**config.mk**
```make
export PLATFORM = ihp-sg13g2
export DESIGN_NAME = rs_msg_framer
export DESIGN_NICKNAME = d
export VERILOG_FILES = /design/src/rtl/rs_enc_pkg.sv /design/src/rtl/rs_byte_fifo.sv /design/src/rtl/rs_msg_framer.sv
export SDC_FILE = /design/constraint.sdc
export NUM_CORES = 1
export LEC_CHECK = 0
export ABC_AREA = 1
export BUFFER_PORTS_ARGS = -buffer_cell sg13g2_buf_4
export CAP_MARGIN = 20
export CORE_MARGIN = 20
export CORE_UTILIZATION = 40
export DETAILED_ROUTE_END_ITERATION = 10
export HOLD_SLACK_MARGIN = 0.08
export MAX_ROUTING_LAYER = Metal4
export SLEW_MARGIN = 20
export SYNTH_ARGS = -nofsm -noshare
export SYNTH_HDL_FRONTEND = slang
export SYNTH_SLANG_ARGS = --single-unit
```
**constraint.sdc**
```tcl
create_clock -name clk -period 1.41 [get_ports clk]
set_clock_uncertainty 0.15 [all_clocks]
set_input_delay 0.0705 -clock clk [delete_from_list [all_inputs] [get_ports clk]]
set_output_delay 0.0705 -clock clk [all_outputs]
set_load 0.01 [all_outputs]
```
**src/rtl/rs_enc_pkg.sv**
```systemverilog
// Shared constants and FSM state type for the RS(16,8) encoder front end.
package rs_enc_pkg;

    localparam int unsigned RS_MSG_LEN = 8;
    localparam int unsigned RS_PAR_LEN = 8;
    localparam int unsigned RS_SYM_W   = 8;

    typedef enum logic [1:0] {
        IDLE = 2'd0,
        SEND = 2'd1,
        GAP  = 2'd2
    } framer_state_t;

endpackage

```
**src/rtl/rs_byte_fifo.sv**
```systemverilog
// Synchronous show-ahead FIFO; the head entry is always visible on rd_data.
module rs_byte_fifo #(
    parameter int unsigned WIDTH = 8,
    parameter int unsigned DEPTH = 16
) (
    input  logic                   clk,
    input  logic                   rst,
    input  logic                   wr_en,
    input  logic [WIDTH-1:0]       wr_data,
    output logic                   full,
    input  logic                   rd_en,
    output logic [WIDTH-1:0]       rd_data,
    output logic                   empty,
    output logic [$clog2(DEPTH):0] count
);

    localparam int unsigned AW = $clog2(DEPTH);

    logic [WIDTH-1:0] mem [DEPTH];
    logic [AW-1:0]    wr_ptr_q;
    logic [AW-1:0]    rd_ptr_q;
    logic [AW:0]      count_q;
    logic             do_wr;
    logic             do_rd;

    assign full    = (count_q == (AW+1)'(DEPTH));
    assign empty   = (count_q == '0);
    assign count   = count_q;
    assign rd_data = mem[rd_ptr_q];

    // A read frees the slot in the same edge, so a full FIFO may take a write alongside it.
    assign do_rd = rd_en && !empty;
    assign do_wr = wr_en && (!full || do_rd);

    always_ff @(posedge clk) begin
        if (do_wr) begin
            mem[wr_ptr_q] <= wr_data;
        end
    end

    always_ff @(posedge clk) begin
        if (rst) begin
            wr_ptr_q <= '0;
            rd_ptr_q <= '0;
            count_q  <= '0;
        end else begin
            if (do_wr) begin
                wr_ptr_q <= wr_ptr_q + 1'b1;
            end
            if (do_rd) begin
                rd_ptr_q <= rd_ptr_q + 1'b1;
            end
            unique case ({do_wr, do_rd})
                2'b10:   count_q <= count_q + 1'b1;
                2'b01:   count_q <= count_q - 1'b1;
                default: count_q <= count_q;
            endcase
        end
    end

endmodule

```
**src/rtl/rs_msg_framer.sv**
```systemverilog
// Frames a byte stream into MSG_LEN-byte messages with a PAR_LEN-cycle parity gap.
// Define RS_FRAMER_PAD_EN to close short packets on in_last and zero-pad them.
module rs_msg_framer
    import rs_enc_pkg::*;
#(
    parameter int unsigned MSG_LEN    = RS_MSG_LEN,
    parameter int unsigned PAR_LEN    = RS_PAR_LEN,
    parameter int unsigned FIFO_DEPTH = 16
) (
    input  logic                clk,
    input  logic                rst,
    input  logic                in_valid,
    output logic                in_ready,
    input  logic [RS_SYM_W-1:0] in_data,
    input  logic                in_last,
    output logic                enc_val,
    output logic                enc_sop,
    output logic [RS_SYM_W-1:0] enc_data,
    output logic                busy
);

    localparam int unsigned CW   = $clog2(FIFO_DEPTH) + 1;
    localparam int unsigned BW   = $clog2(MSG_LEN + 1);
    localparam int unsigned MAXL = (MSG_LEN > PAR_LEN) ? MSG_LEN : PAR_LEN;
    localparam int unsigned SW   = $clog2(MAXL + 1);
`ifdef RS_FRAMER_PAD_EN
    localparam int unsigned FW = RS_SYM_W + 1;
`else
    localparam int unsigned FW = RS_SYM_W;
`endif

    logic                fifo_wr;
    logic                fifo_rd;
    logic                fifo_full;
    logic                fifo_empty_unused;
    logic [CW-1:0]       fifo_count;
    logic [FW-1:0]       fifo_wdata;
    logic [FW-1:0]       fifo_rdata;
    logic [RS_SYM_W-1:0] head_byte;
    logic                head_last;
    logic                wr_last;
    logic                close_blk;
    logic                start_msg;

    framer_state_t       state_q, state_d;
    logic [BW-1:0]       blk_cnt_q, blk_cnt_d;
    logic [CW-1:0]       pend_q, pend_d;
    logic [SW-1:0]       msg_cnt_q, msg_cnt_d;
    logic                pad_q, pad_d;
    logic                enc_val_q, enc_val_d;
    logic                enc_sop_q, enc_sop_d;
    logic [RS_SYM_W-1:0] enc_data_q, enc_data_d;

`ifdef RS_FRAMER_PAD_EN
    assign fifo_wdata = {in_last, in_data};
    assign head_last  = fifo_rdata[RS_SYM_W];
    assign wr_last    = in_last;
`else
    logic in_last_unused;
    assign in_last_unused = in_last;
    assign fifo_wdata     = in_data;
    assign head_last      = 1'b0;
    assign wr_last        = 1'b0;
`endif
    assign head_byte = fifo_rdata[RS_SYM_W-1:0];

    rs_byte_fifo #(
        .WIDTH (FW),
        .DEPTH (FIFO_DEPTH)
    ) u_fifo (
        .clk     (clk),
        .rst     (rst),
        .wr_en   (fifo_wr),
        .wr_data (fifo_wdata),
        .full    (fifo_full),
        .rd_en   (fifo_rd),
        .rd_data (fifo_rdata),
        .empty   (fifo_empty_unused),
        .count   (fifo_count)
    );

    assign in_ready  = !fifo_full;
    assign fifo_wr   = in_valid && in_ready;
    assign close_blk = fifo_wr && ((blk_cnt_q == BW'(MSG_LEN - 1)) || wr_last);

    always_comb begin
        blk_cnt_d = blk_cnt_q;
        if (fifo_wr) begin
            blk_cnt_d = close_blk ? '0 : blk_cnt_q + 1'b1;
        end
        unique case ({close_blk, start_msg})
            2'b10:   pend_d = pend_q + 1'b1;
            2'b01:   pend_d = pend_q - 1'b1;
            default: pend_d = pend_q;
        endcase
    end

    // Output registers load on the same edge as the state they belong to, so
    // enc_val_q is high exactly while state_q is SEND.
    always_comb begin
        state_d    = state_q;
        msg_cnt_d  = msg_cnt_q;
        pad_d      = pad_q;
        enc_val_d  = 1'b0;
        enc_sop_d  = 1'b0;
        enc_data_d = enc_data_q;
        fifo_rd    = 1'b0;
        start_msg  = 1'b0;
        unique case (state_q)
            IDLE: begin
                if (pend_q != '0) begin
                    start_msg  = 1'b1;
                    state_d    = SEND;
                    msg_cnt_d  = '0;
                    enc_val_d  = 1'b1;
                    enc_sop_d  = 1'b1;
                    enc_data_d = head_byte;
                    fifo_rd    = 1'b1;
                    pad_d      = head_last;
                end
            end
            SEND: begin
                if (msg_cnt_q == SW'(MSG_LEN - 1)) begin
                    state_d   = GAP;
                    msg_cnt_d = '0;
                end else begin
                    msg_cnt_d = msg_cnt_q + 1'b1;
                    enc_val_d = 1'b1;
                    if (pad_q) begin
                        enc_data_d = '0;
                    end else begin
                        enc_data_d = head_byte;
                        fifo_rd    = 1'b1;
                        pad_d      = head_last;
                    end
                end
            end
            GAP: begin
                if (msg_cnt_q == SW'(PAR_LEN - 1)) begin
                    state_d   = IDLE;
                    msg_cnt_d = '0;
                end else begin
                    msg_cnt_d = msg_cnt_q + 1'b1;
                end
            end
            default: state_d = IDLE;
        endcase
    end

    always_ff @(posedge clk) begin
        if (rst) begin
            state_q    <= IDLE;
            blk_cnt_q  <= '0;
            pend_q     <= '0;
            msg_cnt_q  <= '0;
            pad_q      <= 1'b0;
            enc_val_q  <= 1'b0;
            enc_sop_q  <= 1'b0;
            enc_data_q <= '0;
        end else begin
            state_q    <= state_d;
            blk_cnt_q  <= blk_cnt_d;
            pend_q     <= pend_d;
            msg_cnt_q  <= msg_cnt_d;
            pad_q      <= pad_d;
            enc_val_q  <= enc_val_d;
            enc_sop_q  <= enc_sop_d;
            enc_data_q <= enc_data_d;
        end
    end

    assign enc_val  = enc_val_q;
    assign enc_sop  = enc_sop_q;
    assign enc_data = enc_data_q;
    assign busy     = (state_q != IDLE) || (fifo_count != '0);

endmodule

```
==> results of run 1 <==
-- synthesized netlist by cell type --
cell,instances
nand4_1,2
and2_1,2
mux2_1,1
tiehi,1
nand2_2,7
a21oi_2,3
nor3_1,14
and3_1,1
buf_2,16
buf_1,37
dfrbpq_1,170
nor3_2,4
nand2b_2,3
nor2_1,30
inv_2,2
a221oi_1,1
o21ai_1,168
xor2_1,1
nand2b_1,87
a21oi_1,53
buf_8,1
buf_4,3
buf_16,1
nand2_1,167
xnor2_1,6
nor2b_1,4
nor2_2,7
inv_1,57
nor4_1,1
nand3_1,95
-- worst max-delay path: cells and delay by family, from the launching register on --
family | cells | cell delay [ns]
compound gates | 1 | 0.06
buf+inv | 2 | 0.19
flops | 1 | 0.18
simple gates | 8 | 0.72
-- registers in the layout, summed over array words and instances, names as in the netlist, named ones only --
signal / cells
u_fifo.mem: 128
enc_data: 8
pend_q: 5
u_fifo.count: 5
blk_cnt_q: 4
msg_cnt_q: 4
u_fifo.rd_ptr_q: 4
u_fifo.wr_ptr_q: 4
state_q: 2
enc_sop: 1
enc_val: 1
-- per-stage QoR --
stage               TNS [ns]  hold slack, ns  cells   util
global placement           0          0.0770   1209  0.474
floorplan             -0.131          0.0834   1114      -
CTS                 -0.00939          -0.319   1287  0.524
detailed placement    -0.160          0.0777   1209  0.474
global route           -2.86           0.123   1299  0.535
finish               -0.0224           0.133   1299  0.535
-- cell type report --
cell class | count | share of cell area
clock inverters | 10 | 0.00279
repair buffers | 183 | 0.110
flip-flops and latches | 170 | 0.427
multi-input cells | 657 | 0.302
clock buffers | 50 | 0.0775
inverters | 59 | 0.0173
tie cells | 170 | 0.0632
-- routing by layer --
metal / part of all wire / track usage / routed length (um) / vias to the layer above
Metal1: - / - / - / 3791
Metal2: 0.54 / 0.166 / 14800 / 3077
Metal3: 0.43 / 0.106 / 11800 / 127
Metal4: 0.028 / 0.000723 / 779 / 0
Metal5: 0 / - / 0 / -
-- path summary, 6_finish.rpt --
kind,to,slack [ns]
worst max-delay path,u_fifo.count[3],-0.01
worst min-delay path,register,0.13
worst max register to register,u_fifo.count[3],-0.01
worst min register to register,register,0.13
-- placed cells by master, fill, tap and decap left out, types with 2 or more instances in the layout --
cell,n
inv_1,60
nor3_2,6
nand2b_2,3
dlygate4sd3_1,15
nand2_2,29
nand3_1,95
nor3_1,12
tiehi,170
nor2b_2,2
and2_1,2
nor2b_1,2
buf_2,29
nor2_1,26
nand2_1,145
a21oi_2,6
a21oi_1,50
o21ai_1,168
dfrbpq_1,165
inv_2,9
buf_8,50
nand2b_1,87
nand4_1,2
dfrbpq_2,5
nor2_2,11
buf_4,48
buf_16,16
xnor2_1,6
buf_1,75
-- cell families (layout without fill, tap and decap cells) --
| family | Yosys count | count (layout) | synth area share |
|---|---|---|---|
| other | 1 | 170 | 0.000486 |
| flip-flops | 170 | 170 | 0.558 |
| AO/OA/AOI/OAI | 225 | 225 | 0.138 |
| multiplexers | 1 | 1 | 0.00121 |
| AND/OR/NAND/NOR | 424 | 424 | 0.239 |
| XOR/XNOR | 7 | 7 | 0.00680 |
| buffers and inverters | 117 | 302 | 0.0570 |
-- report_power, final --
part	switching, mW	internal (mW)
registers	0.207	7.36
clock network	1.57	3.39
logic	1.75	1.37
-- repair_timing --
item                                    in CTS  in global routing
setup buffers                                5                 10
gates resized for setup                      9                 67
endpoints found under the hold margin      159                 12
hold buffers                                13                  2
endpoints found under the setup margin      27                 82
pin swaps                                    6                 18
==> impl_metrics.json, run 1 <==
{
  "vias_per_cell": 5.38,
  "cts_sinks": 170,
  "regArea_um2": 8340,
  "yosysTopAreaCell": "dfrbpq_1",
  "cts-root-buf": "buf_8",
  "fillers": 2074,
  "placementRows": 50,
  "worstReg2RegStart": "u_fifo.count[2]",
  "drt_wl_total_um": 27400,
  "tightestPinTransition_ns": 0.241,
  "place_ws_ns": -0.0458,
  "synth.avg_cell_area_um2": 15.8,
  "grt_usage": 0.0924,
  "worst-path-max-fanout": 4,
  "cp.arrival_ns": 1.53,
  "place_congestion": 0.562,
  "final_area_um2": 19500,
  "setup_slack_ns": -0.0139,
  "grt_max_degree": 17,
  "yosysSeqAreaShare": 0.558,
  "yosys_warnings": 1,
  "wl_per_cell_um": 21.1,
  "max-vdd-ir-drop_mv": 18.7,
  "drv_fanout": 1,
  "dieArea_um2": 54400,
  "hold_viol": 0,
  "yosys.area.top_type_share": 0.558,
  "min_from": "u_fifo.rd_ptr_q[3]",
  "layout-drive-gt1-share": 0.166,
  "placed_cell_area_um2": 17300,
  "final_antenna_net_count": 0,
  "taps": 0,
  "synthCells": 945,
  "synth-seq-cells": 170,
  "ios": 24,
  "antenna_found_initial": 0,
  "hold_class": "reg -> reg",
  "multi_input_area_um2": 5890,
  "power_density_nw_per_um2": 802,
  "synthDistinctLibCells": 30,
  "r2r_cells": 11,
  "outcome": "finished with violations",
  "core_um2": 36500,
  "grt_pass1_wl_um": 43300,
  "cts_tree": "done",
  "max_stage_delay_ns": 0.19,
  "slew_violations": 0,
  "cp-start-kind": "register",
  "drc": 0,
  "finalCritPeriodShare": 1.01,
  "slew_headroom": 0.904,
  "grt_pass1_vias": 7110,
  "violations": "max-fanout violations, negative setup slack",
  "syn_area_um2": 14900,
  "cp-end-kind": "register",
  "clk_latency_ns": 0.37,
  "critPathKind": "reg -> reg",
  "hpwl_um": 20200,
  "path_cells": "inv_2, nand4_1, nand2_2, nand3_1, buf_2, nor2_2, nand2_2, o21ai_1, nand2_1, nand2_2, nor2_2",
  "p_leak_nw": 1170,
  "cp-startpoint": "u_fifo.count[2]",
  "dr_total_vias": 6995,
  "hold_path_depth": 1,
  "setup-violations-final": 2,
  "die_w_um": 233,
  "io_buffer_count": 22,
  "h-tree-depth": 5,
  "path_clk_slew_ns": 0.03,
  "dr.pass1.iters": 5,
  "slowest_stage": "nand4_1",
  "die_h_um": 233,
  "drt_iter0_markers": 336,
  "fin_nets": 1302,
  "fmax_ghz": 0.702,
  "clk_path_buf_depth": 3,
  "required_ns": 1.51,
  "p_total_mw": 15.7,
  "grt_setup_unrepaired": "yes",
  "ys_top_cells_by_area": "dfrbpq_1 56%, o21ai_1 10%, nand2_1 8.1%, nand3_1 5.8%, nand2b_1 5.3%",
  "crit_top_cell": "nand2_2",
  "areaGrowthSynthToFinish_pct": 30.6,
  "start_util": 0.410,
  "n_antenna_cell": 0,
  "period_needed_ns": 1.42,
  "cts-buffers-inserted": 49,
  "cap_violations": 0,
  "grt_overflow": 0
}
(Power assumes the default switching activity.)
==> inputs of run 2 (changes only) <==
Settings changed: CORE_UTILIZATION 40 to 55, MAX_ROUTING_LAYER Metal4 to unset, PLACE_DENSITY set to 0.78.
==> run 2 against run 1 <==
Effect of this change:
- the run still ends with max-fanout violations, negative setup slack unresolved
- critical path depth fell by 1
- worst setup slack lost 0.072 ns
- utilization increased by 25 points
- count of clock-buffer cells in the layout did not move
- total power up 1.3%
- via count rose by 8.2%
- final cell count rose by 2.8%
- sequential share of layout area down 1.8 points
- wire length is 12% higher
- non-clock buffer count is 36 higher
- sequential power is 0.5% higher
- largest cell class unchanged
==> impl_metrics.json, run 2 (synthesis gave the netlist of run 1 again) <==
{
  "grt_overflow": 0,
  "finalCritPeriodShare": 1.06,
  "fmax_ghz": 0.668,
  "setup-violations-final": 41,
  "worst-path-max-fanout": 4,
  "required_ns": 1.51,
  "power_frac_seq": 0.480,
  "fin_nets": 1338,
  "p_clk_frac": 0.314,
  "period_needed_ns": 1.50,
  "p_leak_nw": 539,
  "grt_setup_unrepaired": "yes",
  "antenna_found_initial": 0,
  "taps": 0,
  "final_antenna_net_count": 0,
  "cts_sinks": 170,
  "drt_wl_total_um": 30500,
  "h-tree-depth": 5,
  "cts-root-buf": "buf_8",
  "grt_pass1_vias": 7105,
  "hold_class": "in -> reg",
  "cp-end-kind": "register",
  "setup_slack_ns": -0.0861,
  "final_common_cell": "tiehi",
  "slew_violations": 0,
  "switching_power_mw": 3.69,
  "hpwl_um": 20300,
  "cts_tree": "done",
  "hold_viol": 0,
  "p_sw_frac": 0.233,
  "outcome": "finished with violations",
  "drt_iter0_markers": 466,
  "violations": "max-fanout violations, negative setup slack",
  "cp.arrival_ns": 1.60,
  "power_density_nw_per_um2": 777,
  "dr_total_vias": 7566,
  "dp.cells": 1221,
  "placementRows": 42,
  "dr.pass1.iters": 4,
  "grt_usage": 0.0886,
  "cp-start-kind": "register",
  "start_util": 0.571,
  "place_congestion": 0.467,
  "grt_max_degree": 17,
  "clk_path_buf_depth": 3,
  "ios": 24,
  "core_um2": 26100,
  "path_clk_slew_ns": 0.03,
  "tightestPinTransition_ns": 0.317,
  "die_w_um": 205,
  "layout-drive-gt1-share": 0.199,
  "n_antenna_cell": 0,
  "internal_power_mw": 12.2,
  "slew_headroom": 0.874,
  "vias_per_cell": 5.67,
  "drv_fanout": 1,
  "drc": 0,
  "clk_latency_ns": 0.38,
  "largest_register": "u_fifo.mem",
  "critPathKind": "reg -> reg",
  "final_area_um2": 20400,
  "max-vdd-ir-drop_mv": 12.1,
  "fillers": 982,
  "cts-buffers-inserted": 49,
  "grt_pass1_wl_um": 43900,
  "wl_per_cell_um": 22.9,
  "cap_violations": 0,
  "io_buffer_count": 22,
  "largest_reg_flops": 128,
  "final_cell_mix": "170 x tiehi, 168 x o21ai_1, 161 x dfrbpq_1",
  "final_cells": 1335,
  "dieArea_um2": 41900,
  "areaGrowthSynthToFinish_pct": 36.5,
  "power_frac_comb": 0.206,
  "placed_cell_area_um2": 17300,
  "die_h_um": 205
}
[run 2: layout make-up]
type / instances / area, um2 / area share
tie cells: 170 / 1230 / 0.0605
clock inverters: 10 / 54.4 / 0.00267
inverters: 59 / 354 / 0.0173
clock buffers: 50 / 1510 / 0.0741
flip-flops and latches: 170 / 8340 / 0.409
repair buffers: 219 / 2910 / 0.143
multi-input cells: 657 / 5990 / 0.294
[run 2: power groups by stage]
stage / Sequential [mW] / Clock, mW / Combinational (mW)
2_1_floorplan: 7.60 / 0 / 1.80
6_report: 7.61 / 4.98 / 3.27
3_5_place_dp: 7.61 / 0 / 2.77
3_3_place_gp: 7.60 / 0 / 2.69
4_1_cts: 7.56 / 5.00 / 2.85
5_1_grt: 7.64 / 5.22 / 3.62
[run 2: repair_timing]
action | in CTS | in global routing
pin swaps | 6 | 28
endpoints found under the hold margin | 163 | 13
setup buffers | 5 | 36
hold buffers | 13 | 2
endpoints found under the setup margin | 38 | 88
resized for setup | 14 | 159
[run 2: worst max-delay path, cell delays in order (launching register included)]
cell and delay, ns:
dfrbpq_2 0.19, nor2_2 0.07, nand3_1 0.13, nand2_2 0.07, nand2_2 0.09, nand3_1 0.12, nand4_1 0.12, o21ai_1 0.17
nand2_1 0.11, nand2_1 0.06, nor2b_2 0.10
[run 2: path summary, 6_finish.rpt]
check | start | end | slack, ns | cells after the start
max | pend_q[2] | u_fifo.count[4] | -0.09 | 10
min | rst | register | 0.10 | 3
max reg2reg | pend_q[2] | u_fifo.count[4] | -0.09 | 10
min reg2reg | u_fifo.mem[10][6] | u_fifo.mem[10][6] | 0.14 | 2
[run 2: layer usage]
metal   track usage  up-vias  wire (um)
Metal1            -     3891          -
Metal2        0.229     3407      16700
Metal3        0.136      268      12200
Metal4            0        0       1610
Metal5            0        -          0
[run 2: through the flow]
step / power [mW] / util / hold slack [ns] / setup TNS [ns] / worst slack (ns)
3_5_place_dp: 10.4 / 0.662 / 0.0954 / -0.477 / -0.0490
3_3_place_gp: 10.3 / 0.662 / 0.0930 / -0.0540 / -0.0257
6_report: 15.9 / 0.780 / 0.105 / -1.09 / -0.0861
5_1_grt: 16.5 / 0.780 / 0.0846 / -8.69 / -0.192
4_1_cts: 15.4 / 0.733 / -0.310 / -0.0672 / -0.0263
2_1_floorplan: 9.40 / - / 0.0834 / -0.131 / -0.0856
==> inputs of run 3 (changes only) <==
Settings changed: PLACE_DENSITY 0.78 to 0.76.
==> run 3 against run 2 <==
Effect of this change:
- the run still ends with max-fanout violations, negative setup slack unresolved
- cell area fell by 2.3%
- utilization fell by 1.8 points
- sequential share of layout area rose by 0.96 points
- first-iteration DRC count fell by 7.5%
- critical path type unchanged
- critical endpoint is now u_fifo.count[3]
- highest routed layer is now Metal5
==> impl_metrics.json, run 3 (synthesis gave the netlist of run 1 again) <==
{
  "whs_ns": 0.136,
  "antenna_found_initial": 0,
  "crit_top_cell": "nor2_2",
  "final_core_util": 0.763,
  "fmax_ghz": 0.676,
  "max_stage_delay_ns": 0.20,
  "violations": "max-fanout violations, negative setup slack",
  "path_clk_slew_ns": 0.03,
  "worst-path-stages": 11,
  "dp.cells": 1223,
  "r2r_cells": 11,
  "cts_sinks": 170,
  "dieArea_um2": 41900,
  "place_ws_ns": -0.0896,
  "areaGrowthSynthToFinish_pct": 33.4,
  "cp-startpoint": "u_fifo.count[3]",
  "slew_violations": 0,
  "worst-path-max-fanout": 4,
  "grt_setup_unrepaired": "yes",
  "tightestPinTransition_ns": 0.297,
  "largest_register": "u_fifo.mem",
  "drv_fanout": 1,
  "cp.arrival_ns": 1.58,
  "cp-start-kind": "register",
  "grt_pass1_wl_um": 45300,
  "taps": 0,
  "fin_nets": 1334,
  "core_um2": 26100,
  "hold_viol": 0,
  "cp-end-kind": "register",
  "largest_reg_flops": 128,
  "placementRows": 42,
  "drc": 0,
  "crit-reg2reg-capture": "u_fifo.count[3]",
  "critPathBufInv": 1,
  "setup_slack_ns": -0.0691,
  "final_cell_mix": "170 x tiehi, 168 x o21ai_1, 160 x dfrbpq_1",
  "clk_path_buf_depth": 3,
  "cp_top_family": "simple AND/OR/NAND/NOR gates",
  "cap_violations": 0,
  "layout-drive-gt1-share": 0.175,
  "p_total_mw": 15.8,
  "cts_tree": "done",
  "grt_max_degree": 17,
  "grt_usage": 0.0913,
  "outcome": "finished with violations",
  "n_antenna_cell": 0,
  "p_leak_nw": 545,
  "r2r_slack_ns": -0.07,
  "drt_wl_total_um": 29400,
  "io_buffer_count": 22,
  "die_h_um": 205,
  "clk_latency_ns": 0.37,
  "setup-violations-final": 16,
  "die_w_um": 205,
  "cts-buffers-inserted": 49,
  "ios": 24,
  "slowest_stage": "nand4_1",
  "final_cells": 1331,
  "worstReg2RegStart": "u_fifo.count[3]",
  "finalCritPeriodShare": 1.05,
  "grt_pass1_vias": 7258,
  "required_ns": 1.52,
  "cts-root-buf": "buf_8",
  "placed_cell_area_um2": 17300,
  "h-tree-depth": 5,
  "finalSetupTns_ns": -0.359,
  "period_needed_ns": 1.48,
  "drt_iter0_markers": 431,
  "max-vdd-ir-drop_mv": 14.1,
  "place_congestion": 0.469,
  "final_common_cell": "tiehi",
  "critPathKind": "reg -> reg",
  "final_antenna_net_count": 0,
  "final_area_um2": 19900,
  "setup.worst_path.end": "u_fifo.count[3]",
  "power_density_nw_per_um2": 795,
  "slew_headroom": 0.882,
  "path_cells": "nor2_2, nand4_1, nand2_2, nand3_1, buf_4, nor2_2, a21oi_2, o21ai_1, nand2_1, nand2_1, nor2_2",
  "dr_total_vias": 7393,
  "hold_class": "reg -> reg",
  "dr.pass1.iters": 4,
  "wl_per_cell_um": 22.1,
  "hpwl_um": 20400,
  "grt_overflow": 0,
  "vias_per_cell": 5.55,
  "start_util": 0.571
}
-- run 3: what timing repair did --
action | CTS | global route
hold endpoints to repair | 146 | 0
resized for setup | 14 | 112
hold buffers | 11 | 0
pin swaps | 6 | 24
setup buffers | 7 | 34
setup endpoints to repair | 35 | 115
-- run 3: how the worst min path moves through the flow --
stage,to,cells past startpoint,startpoint
final,register,1,u_fifo.rd_ptr_q[3]
after floorplan,blk_cnt_q[1],2,rst
after detailed placement,enc_data[7],2,rst
after CTS,u_fifo.mem[9][1],2,u_fifo.mem[9][1]
after global placement,enc_data[7],2,rst
after global routing,u_fifo.mem[9][7],2,u_fifo.mem[9][7]
-- run 3: per-layer routing --
metal | share of wire | up-vias | wire (um) | track usage
Metal5 | 0.0010 | - | 30 | 0
Metal2 | 0.55 | 3319 | 16200 | 0.237
Metal3 | 0.41 | 207 | 12000 | 0.139
Metal1 | - | 3863 | - | -
Metal4 | 0.039 | 4 | 1140 | 0.000843
-- run 3: layout make-up --
type / count / area (um2)
inverter: 59 / 347
timing repair buffer: 215 / 2520
fill: 1066 / 6210
multi-input combinational: 657 / 5920
tie: 170 / 1230
clock buffer: 50 / 1510
sequential: 170 / 8350
clock inverter: 10 / 54.4
-- run 3: worst reg2reg max path: cells and delay by family, from the launching register on --
kind / cells / stage delay (ns)
AOI/OAI and AO/OA: 2 / 0.18
DFF: 1 / 0.19
buffers and inverters: 1 / 0.12
and+or+nand+nor: 8 / 0.71
-- run 3: report_power, final --
group | switching (mW) | internal (mW)
Sequential | 0.222 | 7.37
Clock | 1.59 | 3.39
Combinational | 1.86 | 1.41
